### config.mk
export PLATFORM = asap7
export DESIGN_NAME = sr_cmd_driver
export DESIGN_NICKNAME = d
export VERILOG_FILES = /design/src/rtl/sr_cmd_driver.sv
export SDC_FILE = /design/constraint.sdc
export NUM_CORES = 1
export LEC_CHECK = 0
export BUFFER_PORTS_ARGS = -buffer_cell BUFx4_ASAP7_75t_R
export CAP_MARGIN = 20
export CORE_MARGIN = 1
export CORE_UTILIZATION = 30
export CORNER = BC
export CTS_CLUSTER_DIAMETER = 30
export DETAILED_ROUTE_END_ITERATION = 10
export GPL_TIMING_DRIVEN = 0
export PLACE_DENSITY = 0.55
export SYNTH_ARGS = -nofsm -noshare
export SYNTH_HDL_FRONTEND = slang
export SYNTH_SLANG_ARGS = --single-unit
### constraint.sdc
# times in ps, capacitances in fF
create_clock -name clk -period 340 [get_ports clk]
set_clock_uncertainty 20 [all_clocks]
set_input_delay 68 -clock clk [delete_from_list [all_inputs] [get_ports clk]]
set_output_delay 68 -clock clk [all_outputs]
set_load 0.5 [all_outputs]
### src/rtl/sr_cmd_driver.sv
// ---------------------------------------------------------------------------
// sr_cmd_driver
//
// Command-side driver for the board SR latch. Two raw pushbuttons (set,
// reset) are synchronized, optionally debounced and edge-detected. Each press
// becomes an {s,r} command that is held for exactly one slow-tick period, so
// the latch only ever samples a settled pattern. The slow tick is derived
// from clk.
//
// Command encoding (latch convention):
//   SET   : s=0 r=1
//   RESET : s=1 r=0
//   HOLD  : s=1 r=1   ({s,r}=00 is never driven)
//
// Build option:
//   SR_CMD_DEBOUNCE_EN  defined   -> per-button debounce counters present
//                       undefined -> synchronized level used directly,
//                                    DEBOUNCE_CYCLES ignored
//
// Parameters:
//   DEBOUNCE_CYCLES  consecutive stable cycles before a debounced level
//                    changes (>= 2)
//   TICK_DIV         slow-tick period in clk cycles (>= 2)
//
// Ports:
//   clk          system clock (only clock)
//   rst_n        synchronous active-low reset
//   btn_set_raw  raw set button, asynchronous, active-high
//   btn_rst_raw  raw reset button, asynchronous, active-high
//   s, r         registered latch command outputs
//   tick         one-clk pulse per slow-tick period
//   busy         high whenever the FSM is not IDLE
//
// state  | meaning
// -------+--------------------------------------------------------------
// IDLE   | outputs at HOLD, waiting for a pending command
// ARMED  | command pending, waiting for the next tick to start driving it
// DRIVE  | {s,r} held for one tick period; chains a pending command or
//        | returns to HOLD on the next tick
// ---------------------------------------------------------------------------
module sr_cmd_driver #(
    parameter int DEBOUNCE_CYCLES = 1000000,
    parameter int TICK_DIV        = 30000000
) (
    input  logic clk,
    input  logic rst_n,
    input  logic btn_set_raw,
    input  logic btn_rst_raw,
    output logic s,
    output logic r,
    output logic tick,
    output logic busy
);

    if (DEBOUNCE_CYCLES < 2) begin : g_bad_debounce
        $error("sr_cmd_driver: DEBOUNCE_CYCLES must be at least 2");
    end
    if (TICK_DIV < 2) begin : g_bad_tick
        $error("sr_cmd_driver: TICK_DIV must be at least 2");
    end

    typedef enum logic [1:0] {
        ST_IDLE  = 2'd0,
        ST_ARMED = 2'd1,
        ST_DRIVE = 2'd2
    } state_t;

    localparam int              TW        = $clog2(TICK_DIV);
    localparam logic [TW-1:0]   TICK_LAST = TW'(TICK_DIV - 1);

    // Bit 0 carries the set button, bit 1 the reset button throughout.
    logic [1:0] sync1_q, sync1_d;
    logic [1:0] sync2_q, sync2_d;
    logic [1:0] deb_lvl;
    logic [1:0] deb_prev_q, deb_prev_d;
    logic [1:0] press;

    logic [TW-1:0] tick_cnt_q, tick_cnt_d;
    logic          tick_q, tick_d;

    logic   pend_valid_q, pend_valid_d;
    logic   pend_rst_q, pend_rst_d;
    logic   load;

    state_t state_q, state_d;
    logic   s_q, s_d;
    logic   r_q, r_d;
    logic   busy_q, busy_d;

    // -----------------------------------------------------------------------
    // Two-flop synchronizer
    // -----------------------------------------------------------------------
    always_comb begin
        sync1_d = {btn_rst_raw, btn_set_raw};
        sync2_d = sync1_q;
    end

    // -----------------------------------------------------------------------
    // Debounce (optional)
    // -----------------------------------------------------------------------
`ifdef SR_CMD_DEBOUNCE_EN
    localparam int            DW       = $clog2(DEBOUNCE_CYCLES);
    localparam logic [DW-1:0] DEB_LAST = DW'(DEBOUNCE_CYCLES - 1);

    logic [1:0]         deb_q, deb_d;
    logic [1:0][DW-1:0] deb_cnt_q, deb_cnt_d;

    // The counter value DEB_LAST marks the DEBOUNCE_CYCLES-th differing
    // cycle, so the level flips on that edge and the counter restarts.
    always_comb begin
        deb_d     = deb_q;
        deb_cnt_d = deb_cnt_q;
        for (int i = 0; i < 2; i++) begin
            if (sync2_q[i] == deb_q[i]) begin
                deb_cnt_d[i] = '0;
            end else if (deb_cnt_q[i] == DEB_LAST) begin
                deb_d[i]     = sync2_q[i];
                deb_cnt_d[i] = '0;
            end else begin
                deb_cnt_d[i] = deb_cnt_q[i] + DW'(1);
            end
        end
    end

    always_ff @(posedge clk) begin
        if (!rst_n) begin
            deb_q     <= '0;
            deb_cnt_q <= '0;
        end else begin
            deb_q     <= deb_d;
            deb_cnt_q <= deb_cnt_d;
        end
    end

    assign deb_lvl = deb_q;
`else
    assign deb_lvl = sync2_q;
`endif

    // -----------------------------------------------------------------------
    // Rising-edge detect on the debounced levels; releases produce nothing.
    // -----------------------------------------------------------------------
    always_comb begin
        deb_prev_d = deb_lvl;
        press      = deb_lvl & ~deb_prev_q;
    end

    // -----------------------------------------------------------------------
    // Slow tick: count 0..TICK_DIV-1; tick is registered so it is high while
    // the count register holds TICK_DIV-1.
    // -----------------------------------------------------------------------
    always_comb begin
        if (tick_cnt_q == TICK_LAST) begin
            tick_cnt_d = '0;
        end else begin
            tick_cnt_d = tick_cnt_q + TW'(1);
        end
        tick_d = (tick_cnt_d == TICK_LAST);
    end

    // -----------------------------------------------------------------------
    // Pending command. A press in the same cycle as a load overrides the
    // clear, so it becomes the next command instead of being dropped.
    // -----------------------------------------------------------------------
    always_comb begin
        pend_valid_d = pend_valid_q;
        pend_rst_d   = pend_rst_q;
        if (load) begin
            pend_valid_d = 1'b0;
        end
        if (press[1]) begin
            pend_valid_d = 1'b1;
            pend_rst_d   = 1'b1;
        end else if (press[0]) begin
            pend_valid_d = 1'b1;
            pend_rst_d   = 1'b0;
        end
    end

    // -----------------------------------------------------------------------
    // FSM next-state and output logic
    // -----------------------------------------------------------------------
    always_comb begin
        state_d = state_q;
        s_d     = s_q;
        r_d     = r_q;
        load    = 1'b0;

        unique case (state_q)
            ST_IDLE: begin
                s_d = 1'b1;
                r_d = 1'b1;
                if (pend_valid_q) begin
                    state_d = ST_ARMED;
                end
            end
            ST_ARMED: begin
                if (tick_q) begin
                    load    = 1'b1;
                    s_d     = pend_rst_q;
                    r_d     = ~pend_rst_q;
                    state_d = ST_DRIVE;
                end
            end
            ST_DRIVE: begin
                if (tick_q) begin
                    if (pend_valid_q) begin
                        load = 1'b1;
                        s_d  = pend_rst_q;
                        r_d  = ~pend_rst_q;
                    end else begin
                        s_d     = 1'b1;
                        r_d     = 1'b1;
                        state_d = ST_IDLE;
                    end
                end
            end
            default: begin
                s_d     = 1'b1;
                r_d     = 1'b1;
                state_d = ST_IDLE;
            end
        endcase

        busy_d = (state_d != ST_IDLE);
    end

    // -----------------------------------------------------------------------
    // State registers
    // -----------------------------------------------------------------------
    always_ff @(posedge clk) begin
        if (!rst_n) begin
            sync1_q      <= '0;
            sync2_q      <= '0;
            deb_prev_q   <= '0;
            tick_cnt_q   <= '0;
            tick_q       <= 1'b0;
            pend_valid_q <= 1'b0;
            pend_rst_q   <= 1'b0;
            state_q      <= ST_IDLE;
            s_q          <= 1'b1;
            r_q          <= 1'b1;
            busy_q       <= 1'b0;
        end else begin
            sync1_q      <= sync1_d;
            sync2_q      <= sync2_d;
            deb_prev_q   <= deb_prev_d;
            tick_cnt_q   <= tick_cnt_d;
            tick_q       <= tick_d;
            pend_valid_q <= pend_valid_d;
            pend_rst_q   <= pend_rst_d;
            state_q      <= state_d;
            s_q          <= s_d;
            r_q          <= r_d;
            busy_q       <= busy_d;
        end
    end

    assign s    = s_q;
    assign r    = r_q;
    assign tick = tick_q;
    assign busy = busy_q;

endmodule

==> results of run 1 <==
per-layer routing:
layer	global-route usage	up-vias	part of all wire
M7	0	-	0
M6	0	0	0
M4	0.0148	10	0.049
M1	-	683	-
M2	0.0983	867	0.45
M3	0.0790	43	0.47
M5	0.0187	0	0.032
synthesized netlist by cell type:
library cell	n
DFFHQNx1	39
INVx1	28
AND2x2	18
AND3x1	16
OR3x1	11
NAND2x1	10
OR4x1	9
OR5x1	9
OR2x2	8
XOR2x2	8
BUFx2	5
OA211x2	5
AO21x1	4
OA21x2	4
OAI21x1	4
XNOR2x2	4
BUFx6f	3
AOI21x1	2
NOR2x1	2
XNOR2x1	2
AO221x1	1
NAND3x1	1
NOR2x2	1
OR3x2	1
OR4x2	1
OR5x2	1
critical path, stage by stage (launching register included):
cell	delay (ps)
DFFHQNx1	54
OR5x1	37
BUFx6f	17
OR2x2	18
BUFx6f	15
OR4x2	36
XNOR2x1	17
OR5x1	34
NOR2x2	8
power groups by stage:
stage	combinational [W]	clock (W)	sequential, W
floorplan	0.0000140	0	0.000185
global placement	0.0000168	0	0.000186
detailed placement	0.0000169	0	0.000186
CTS	0.0000170	0.000110	0.000179
global route	0.0000177	0.000116	0.000179
finish	0.0000168	0.000108	0.000179
cells by family after synthesis:
group,count (synthesis),synth area share
DFF,39,0.435
and+or+nand+nor,88,0.318
buffers and inverters,36,0.0774
AOI/OAI and AO/OA,20,0.0836
xor gates and xnor gates,14,0.0869
state kept, by name (all words and copies together), names as in the netlist:
register      cells
s                 1
pend_rst_q        1
pend_valid_q      1
tick_cnt_q       25
deb_prev_q        2
busy              1
state_q           2
r                 1
deb_lvl           2
sync1_q           2
tick              1
how the worst max path moves through the flow:
stage | start | end | slack (ps) | cells after the start
floorplan | tick_cnt_q[1] | tick | 83 | 8
global placement | tick_cnt_q[1] | tick | 73 | 8
detailed placement | tick_cnt_q[1] | tick | 73 | 8
CTS | tick_cnt_q[1] | tick | 72 | 8
global route | tick_cnt_q[1] | tick | 65 | 8
finish | tick_cnt_q[1] | tick | 72 | 8
metrics by stage:
step	instances	instance area, um^2
floorplan	197	26.2
global placement	271	28.8
detailed placement	271	28.8
CTS	279	29.5
global route	279	29.5
finish	279	29.5
area by class of cell:
type,instances,area (um^2),area share
Buffer,8,0.802,0.0271
Clock buffer,6,0.598,0.0202
Clock inverter,2,0.175,0.00592
Inverter,28,1.22,0.0415
Multi-Input combinational cell,122,12.8,0.432
Sequential cell,39,11.4,0.385
Tap cell,68,1.98,0.0671
Timing Repair Buffer,6,0.612,0.0207
==> key figures, run 1 <==
Timing
  – Slew margin rel.: 0.868
  – RSZ-0062 raised after global routing: no
  – Post-route minimum period: around 270 ps
  – Setup tns final: 0 ps
  – Final hold violation count: 0
  – Fmax: 3740 MHz
  – Setup-failing EPs final: 0
  – Fin. max-slew vios: 0
  – Worst-Margin Slew: 42.1 ps
  – Fin Hold WS: 21.5 ps
  – Final worst-path setup slack: 72.3 ps
  – Fin crit share: 0.787

Setup path
  – R2R Path End: tick
  – Crit path DAT: 280 ps
  – Worst Path Max Fanout: 9
  – R2R Setup Slk: between 70 and 80 ps
  – CP Launch Type: register
  – Critical R2R Launch: tick_cnt_q[1]
  – Req. time, crit path: 352 ps
  – Setup CP Type: reg -> reg
  – R2R cell count: 8
  – Worst Setup End Kind: register

Power
  – P_sw: 0.0000741 W
  – Sequential share of power: 0.589
  – Combinational share of power: 0.055
  – Sw frac: 0.244
  – Internal Power: 0.000229 W
  – Clock power frac: 0.356
  – Leak: 18.6 nW
  – Total power: between 0.0003 and 0.0004 W
  – P per Cell Area: between 10000 and 15000 nW/um^2
  – Worst VDD drop: 0.00276 V

Final layout
  – Share of layout cells above drive strength 1: 0.346
  – Most frequent cells in the layout: DFFHQNx1 (39), INVx1 (28), AND2x2 (18), AND3x1 (16), OR3x1 (11)
  – Most common cell after layout, fill and taps aside: DFFHQNx1
  – Post-layout nets: 214
  – Area growth syn-to-layout: 12.9%
  – Fillers: just over 400
  – Fin util: 0.346
  – Antenna Cells: 0

Clock tree
  – CTS sink count: 39
  – Clock latency on the worst-skew pair: 40 ps
  – Postcts setup bufs: 0
  – Clock root cell: BUFx2
  – Clock Tree Buf Depth: 2
  – H-tree levels: 2
  – TritonCTS Buffers: 5
  – Resized Gates After CTS: 0
  – CTS tree: built
  – Hold_buf cts: 0
  – Reg clk slew, reported paths: 30 ps

Hold path
  – Hold Crit Class: in -> reg
  – Hold path depth: 2
  – Hold worst-path end: sync1_q[0]
  – Hold_sp: btn_set_raw

Floorplan
  – Std cell rows: 34
  – Die Span Y: 11.3 um
  – Core ar.: 85.3 um^2
  – Initial Util: 0.307
  – IO Count: 8
  – Horiz. Die Dim: 11.3 um
  – Full die area: 129 um^2

Placement
  – Routability cong.: 0.527
  – Pre-CTS setup slack: 73.0 ps
  – Port Buffers: 6
  – HPWL after detailed placement: 296 um

Run status
  – Outcome: finished, final reports clean

GRT
  – Largest net degree at the start of global routing: 14
  – Total grt overflow: 0
  – Vias in the first global route: 1485
  – Total Routing Usage GR: 0.0429
  – First-pass GRT wire length: approximately 670 um

Routing
  – Detail Route Antenna Nets: 0
  – WL/cell: 1.45 um
  – Routed WL: a little over 400 um
  – DRC: 0
  – DR vias/cell: roughly 5.7
  – M3 wire len: 190 um
  – Wire length on M2: 181 um
  – DRT Pass-1 Iters: 4
  – M4 wire length: 20 um
  – Via count: 1603
  – Initial DRC Count: 40

Synth
  – Post-Syn Nets: 201
  – YS warnings: 1
  – #FFs+latches synth: 39
  – Gate Count Post-Synth: 197
  – Biggest area consumer among synthesized cells: DFFHQNx1
  – Post-Syn Area: 26.2 um^2
  – Yosys top cell area share: 0.435
  – Netlist cell types: 26
  – Register area share after synthesis: 0.435
  – Average cell area after synthesis: 0.133 um^2
  – Largest cells by area after synthesis: DFFHQNx1 (43%), AND2x2 (6.0%), AND3x1 (5.3%)

Job
  – MaxCap Viol Count: 0
Note: power is estimated with default switching activity, not from simulation.
==> run 2: changes to the inputs <==
PLACE_DENSITY = 0.56   (was 0.55)
clock period = 235 ps   (was 340 ps; I/O delays follow)
==> key figures, run 2 (synthesis gave the netlist of run 1 again) <==
Clock tree
  – H-tree levels: 2 (unchanged)
  – Clock Tree Buf Depth: 2 (unchanged)
  – CTS sink count: 39 (unchanged)
  – Clock root cell: BUFx2
  – TritonCTS Buffers: 5 (unchanged)
  – Clock latency on the worst-skew pair: 39 ps (about the same)
  – CTS tree: built
  – Reg clk slew, reported paths: 26 ps (-3 ps)

Run status
  – Outcome: finished, violations left
  – Failing checks: setup timing

Job
  – MaxCap Viol Count: 0 (unchanged)

Final layout
  – Most frequent cells in the layout: DFFHQNx1 (35), INVx1 (28), BUFx3 (23), AND2x2 (18), AND3x1 (16)
  – Fillers: 398 (-2.0%)
  – Fin util: 0.370 (+0.0238)
  – Most common cell after layout, fill and taps aside: DFFHQNx1
  – Largest Register: tick_cnt_q
  – Share of layout cells above drive strength 1: 0.429 (+0.0832)
  – Area growth syn-to-layout: 20.6%
  – Largest register FFs: 25 (unchanged)
  – Antenna Cells: 0 (unchanged)
  – Post-layout nets: 236 (+10%)

Routing
  – Highest Signal Layer: M5
  – WL/cell: 1.52 um (+4.8%)
  – M3 wire len: 228 um (+20%)
  – Initial DRC Count: 34 (-15%)
  – DRC: 0 (unchanged)
  – Detail Route Antenna Nets: 0 (unchanged)
  – Routed WL: 458 um (+13%)
  – M4 wire length: 19 um (-5.0%)
  – DR vias/cell: 5.68 (-1.1%)
  – Wire length on M2: 202 um (+12%)
  – DRT Pass-1 Iters: 3 (-1)
  – Via count: 1710 (+6.7%)

Placement
  – Routability cong.: 0.524 (-0.47%)
  – Port Buffers: 6 (unchanged)
  – HPWL after detailed placement: 297 um (+0.61%)
  – Pre-CTS setup slack: -29.2 ps (-102 ps)

Power
  – Leak: 22.3 nW (+20%)
  – P per Cell Area: 13800 nW/um^2 (+34%)
  – Total power: 0.000435 W (+43%)
  – Worst VDD drop: 0.00245 V (-11%)

Setup path
  – Setup CP Type: reg -> reg
  – Worst Path Max Fanout: 5 (-4)
  – CP Launch Type: register
  – Req. time, crit path: 246 ps (-106 ps)
  – Worst Setup End Kind: register
  – Crit path DAT: 258 ps (-21 ps)

Timing
  – Fin. max-slew vios: 0 (unchanged)
  – Worst-Margin Slew: 39.6 ps (-2.54 ps)
  – Fin Hold WS: 2.34 ps (-19.2 ps)
  – Fmax: 4050 MHz (+8.4%)
  – RSZ-0062 raised after global routing: yes
  – Slew margin rel.: 0.876 (+0.00793)
  – Final hold violation count: 0 (unchanged)
  – Fin crit share: 1.05 (+0.264)
  – Post-route minimum period: 247 ps (-20.7 ps)
  – Setup-failing EPs final: 2 (+2)
  – Final worst-path setup slack: -12.0 ps (-84.3 ps)

Hold path
  – Hold Crit Class: in -> reg

GRT
  – First-pass GRT wire length: 747 um (+11%)
  – Total Routing Usage GR: 0.0463 (+0.00338)
  – Vias in the first global route: 1635 (+10%)
  – Total grt overflow: 0 (unchanged)
  – Largest net degree at the start of global routing: 12 (-2)

Floorplan
  – Full die area: 129 um^2 (unchanged)
  – Core ar.: 85.3 um^2 (unchanged)
  – Std cell rows: 34 (unchanged)
  – Initial Util: 0.307 (unchanged)
  – IO Count: 8 (unchanged)
  – Die Span Y: 11.3 um (unchanged)
  – Horiz. Die Dim: 11.3 um (unchanged)
run 2: cell types whose count changed in the layout (fill, tap and decap cells not counted), sizes merged:
cell,before,now
OA21,4,5
BUF,20,43
INV,30,28
run 2: stage by stage:
step | area, um^2 | std cells | TNS, ps
after floorplan | 26.2 | 197 | -51.7
after global placement | 28.8 | 271 | -156
after detailed placement | 28.8 | 271 | -153
after CTS | 31.2 | 296 | -16.6
after global routing | 31.6 | 301 | -19.7
final | 31.6 | 301 | -14.9
run 2: where the power goes:
| part | internal [W] | switching [W] | leakage, nW |
|---|---|---|---|
| sequential | 0.000255 | 0.00000290 | 6.49 |
| clock | 0.0000683 | 0.0000827 | 0.533 |
| combinational | 0.0000143 | 0.0000125 | 15.3 |
run 2: path summary, 6_finish.rpt:
check	startpoint	endpoint	slack [ps]	cells past startpoint
hold / removal	btn_rst_raw	sync1_q[1]	2	2
hold reg to reg	sync1_q[0]	deb_lvl[0]	20	2
setup / recovery	tick_cnt_q[9]	tick	-12	6
setup reg to reg	tick_cnt_q[9]	tick	-12	6
run 2: layout make-up:
cell class	count	area, um^2	area share
plain buffers	5	0.437	0.0139
clock buffers	8	0.744	0.0236
inverters	28	1.22	0.0388
multi-input cells	123	13.0	0.411
flip-flops and latches	39	11.4	0.362
well taps	68	1.98	0.0628
repair buffers	30	2.77	0.0878
run 2: routing by layer:
metal / GRT usage / vias up
M7: 0 / -
M6: 0 / 0
M5: 0.00933 / 0
M4: 0.0154 / 14
M3: 0.0935 / 44
M2: 0.106 / 924
M1: - / 728
run 2: what timing repair did:
| item | CTS | global route |
|---|---|---|
| gates resized for setup | 7 | 0 |
| setup endpoints to repair | 14 | 13 |
| setup buffers | 18 | 6 |
| hold buffers | 0 | 0 |
| cloned | 1 | 0 |
| pin swaps | 11 | 4 |
run 2: critical path, stage by stage (launching register included):
cell and delay, ps:
DFFHQNx1 45, OR5x2 48, OR3x1 27, XOR2x2 21
OR5x1 32, OR5x1 37, NOR2x2 8
==> run 3: changes to the inputs <==
CELL_PAD_IN_SITES_DETAIL_PLACEMENT = 1   (was not set)
CELL_PAD_IN_SITES_GLOBAL_PLACEMENT = 1   (was not set)
PLACE_DENSITY = 0.65   (was 0.56)
==> key figures, run 3 (synthesis gave the netlist of run 1 again) <==
Run status
  – Outcome: finished, violations left
  – Failing checks: setup timing

Final layout
  – Area growth syn-to-layout: 22.6%
  – Design Area, Final: 32.1 um^2 (+1.6%)
  – Antenna Cells: 0 (unchanged)
  – Seq. cell area: 11.4 um^2 (unchanged)
  – Most common cell after layout, fill and taps aside: DFFHQNx1
  – Fin util: 0.376 (+0.00599)
  – Area of the multi-input gates: 13.0 um^2 (unchanged)
  – Fillers: 513 (+29%)
  – Final Non-Filler Cells: 303 (+0.66%)
  – Share of layout cells above drive strength 1: 0.434 (+0.00486)
  – Post-layout nets: 238 (+0.85%)
  – Largest Register: tick_cnt_q
  – Largest register FFs: 25 (unchanged)
  – Most frequent cells in the layout: DFFHQNx1 (35), INVx1 (28), BUFx3 (23), AND2x2 (18), AND3x1 (16)

Routing
  – Via count: 1742 (+1.9%)
  – Detail Route Antenna Nets: 0 (unchanged)
  – Initial DRC Count: 30 (-12%)
  – DR vias/cell: 5.75 (+1.2%)
  – Routed WL: 465 um (+1.5%)
  – DRC: 0 (unchanged)
  – WL/cell: 1.53 um (+0.86%)
  – DRT Pass-1 Iters: 3 (unchanged)

Power
  – Leak: 22.8 nW (+2.2%)
  – P per Cell Area: 15300 nW/um^2 (+11%)
  – Worst VDD drop: 0.00412 V (+68%)

Hold path
  – Hold worst-path end: state_q[1]
  – Hold Crit Class: in -> reg
  – Hold path depth: 2 (unchanged)
  – Hold_sp: rst_n

Timing
  – Post-route minimum period: 245 ps (-2.31 ps)
  – Worst-Margin Slew: 40.3 ps (+0.742 ps)
  – RSZ-0062 raised after global routing: yes
  – Final hold violation count: 0 (unchanged)
  – Fin crit share: 1.04 (-0.00984)
  – Fin. max-slew vios: 0 (unchanged)
  – Final worst-path setup slack: -9.64 ps (+2.31 ps)
  – Slew margin rel.: 0.874 (-0.00232)
  – Setup-failing EPs final: 2 (unchanged)
  – Setup tns final: -14.9 ps (-0.0575 ps)
  – Fmax: 4090 MHz (+0.95%)

Setup path
  – Worst Path Max Fanout: 5 (unchanged)
  – Req. time, crit path: 247 ps (about the same)
  – Setup crit start: tick_cnt_q[5]
  – CP peak stage delay: 46 ps (-2 ps)
  – CP Launch Type: register
  – Critical Path, Cell by Cell: OR5x2 -> OR3x1 -> XOR2x2 -> OR5x1 -> OR5x1 -> NOR2x2
  – Delay-heaviest family, CP: simple AND/OR/NAND/NOR gates
  – Setup CP Type: reg -> reg
  – Highest-delay cell along the critical path: DFFHQNx2
  – R2R Path End: tick
  – Crit path buf inv count: 0 (unchanged)
  – R2R Setup Slk: -10 ps (+2 ps)
  – R2R cell count: 6 (unchanged)
  – Worst path most repeated cell: OR5x1
  – Critical R2R Launch: tick_cnt_q[5]
  – Worst Setup End Kind: register
  – Crit path DAT: 257 ps (about the same)

Clock tree
  – Reg clk slew, reported paths: 28 ps (+2 ps)
  – H-tree levels: 2 (unchanged)
  – Clock root cell: BUFx2
  – Clock latency on the worst-skew pair: 40 ps (about the same)
  – Clock Tree Buf Depth: 2 (unchanged)
  – CTS sink count: 39 (unchanged)
  – CTS tree: built
  – TritonCTS Buffers: 5 (unchanged)

Floorplan
  – Std cell rows: 34 (unchanged)
  – Die Span Y: 11.3 um (unchanged)
  – Core ar.: 85.3 um^2 (unchanged)
  – Full die area: 129 um^2 (unchanged)
  – Horiz. Die Dim: 11.3 um (unchanged)
  – IO Count: 8 (unchanged)
  – Initial Util: 0.307 (unchanged)

GRT
  – Vias in the first global route: 1766 (+8.0%)
  – Total grt overflow: 0 (unchanged)
  – First-pass GRT wire length: 782 um (+4.7%)
  – Total Routing Usage GR: 0.0487 (+0.00245)
  – Largest net degree at the start of global routing: 13 (+1)

Placement
  – Pre-CTS setup slack: -29.1 ps (+0.131 ps)
  – Routability cong.: 0.527 (+0.42%)
  – Port Buffers: 6 (unchanged)
  – Placed Instances: 271 (unchanged)
  – HPWL after detailed placement: 321 um (+7.9%)
  – DP Area: 28.8 um^2 (unchanged)

Job
  – MaxCap Viol Count: 0 (unchanged)
-- run 3: stage by stage --
step	hold slack (ps)	power, W
global route	11.0	0.000503
finish	11.8	0.000491
floorplan	21.3	0.000288
global placement	21.8	0.000293
detailed placement	21.7	0.000293
CTS	0.806	0.000494
-- run 3: cell type report --
type,instances,area share
inverter,28,0.0382
buffer,5,0.0136
multi-input combinational,123,0.405
sequential,39,0.356
tap,68,0.0618
clock buffer,8,0.0345
timing repair buffer,32,0.0909
-- run 3: per-layer routing --
metal | track usage | vias up | wire (um)
M4 | 0.0132 | 14 | 20
M1 | - | 734 | -
M7 | 0 | - | 0
M3 | 0.104 | 40 | 240
M2 | 0.101 | 954 | 191
M5 | 0.0173 | 0 | 13
M6 | 0 | 0 | 0
-- run 3: report_power, final --
| group | switching [W] | internal [W] | total, W |
|---|---|---|---|
| sequential | 0.00000284 | 0.000255 | 0.000257 |
| combinational | 0.0000129 | 0.0000149 | 0.0000278 |
| clock | 0.0000863 | 0.000119 | 0.000206 |
| total | 0.000102 | 0.000389 | 0.000491 |
-- run 3: repair_timing --
action,4_1_cts,5_1_grt
hold endpoints to repair,0,2
resized for setup,7,0
gates cloned,1,0
hold buffers,0,2
pin swaps,12,8
setup buffers,18,6
setup endpoints to repair,14,13
-- run 3: worst reg2reg max path, stage delays in order (launching register included) --
cell and delay [ps]:
DFFHQNx2 46, OR5x2 45, OR3x1 27, XOR2x2 21, OR5x1 33, OR5x1 37
NOR2x2 8
-- run 3: worst max path at each step --
stage	endpoint	slack, ps	cells after the start
floorplan	tick	-21	9
global placement	tick	-29	8
detailed placement	tick	-29	8
CTS	tick	-10	8
global route	tick	-17	6
finish	tick	-10	6
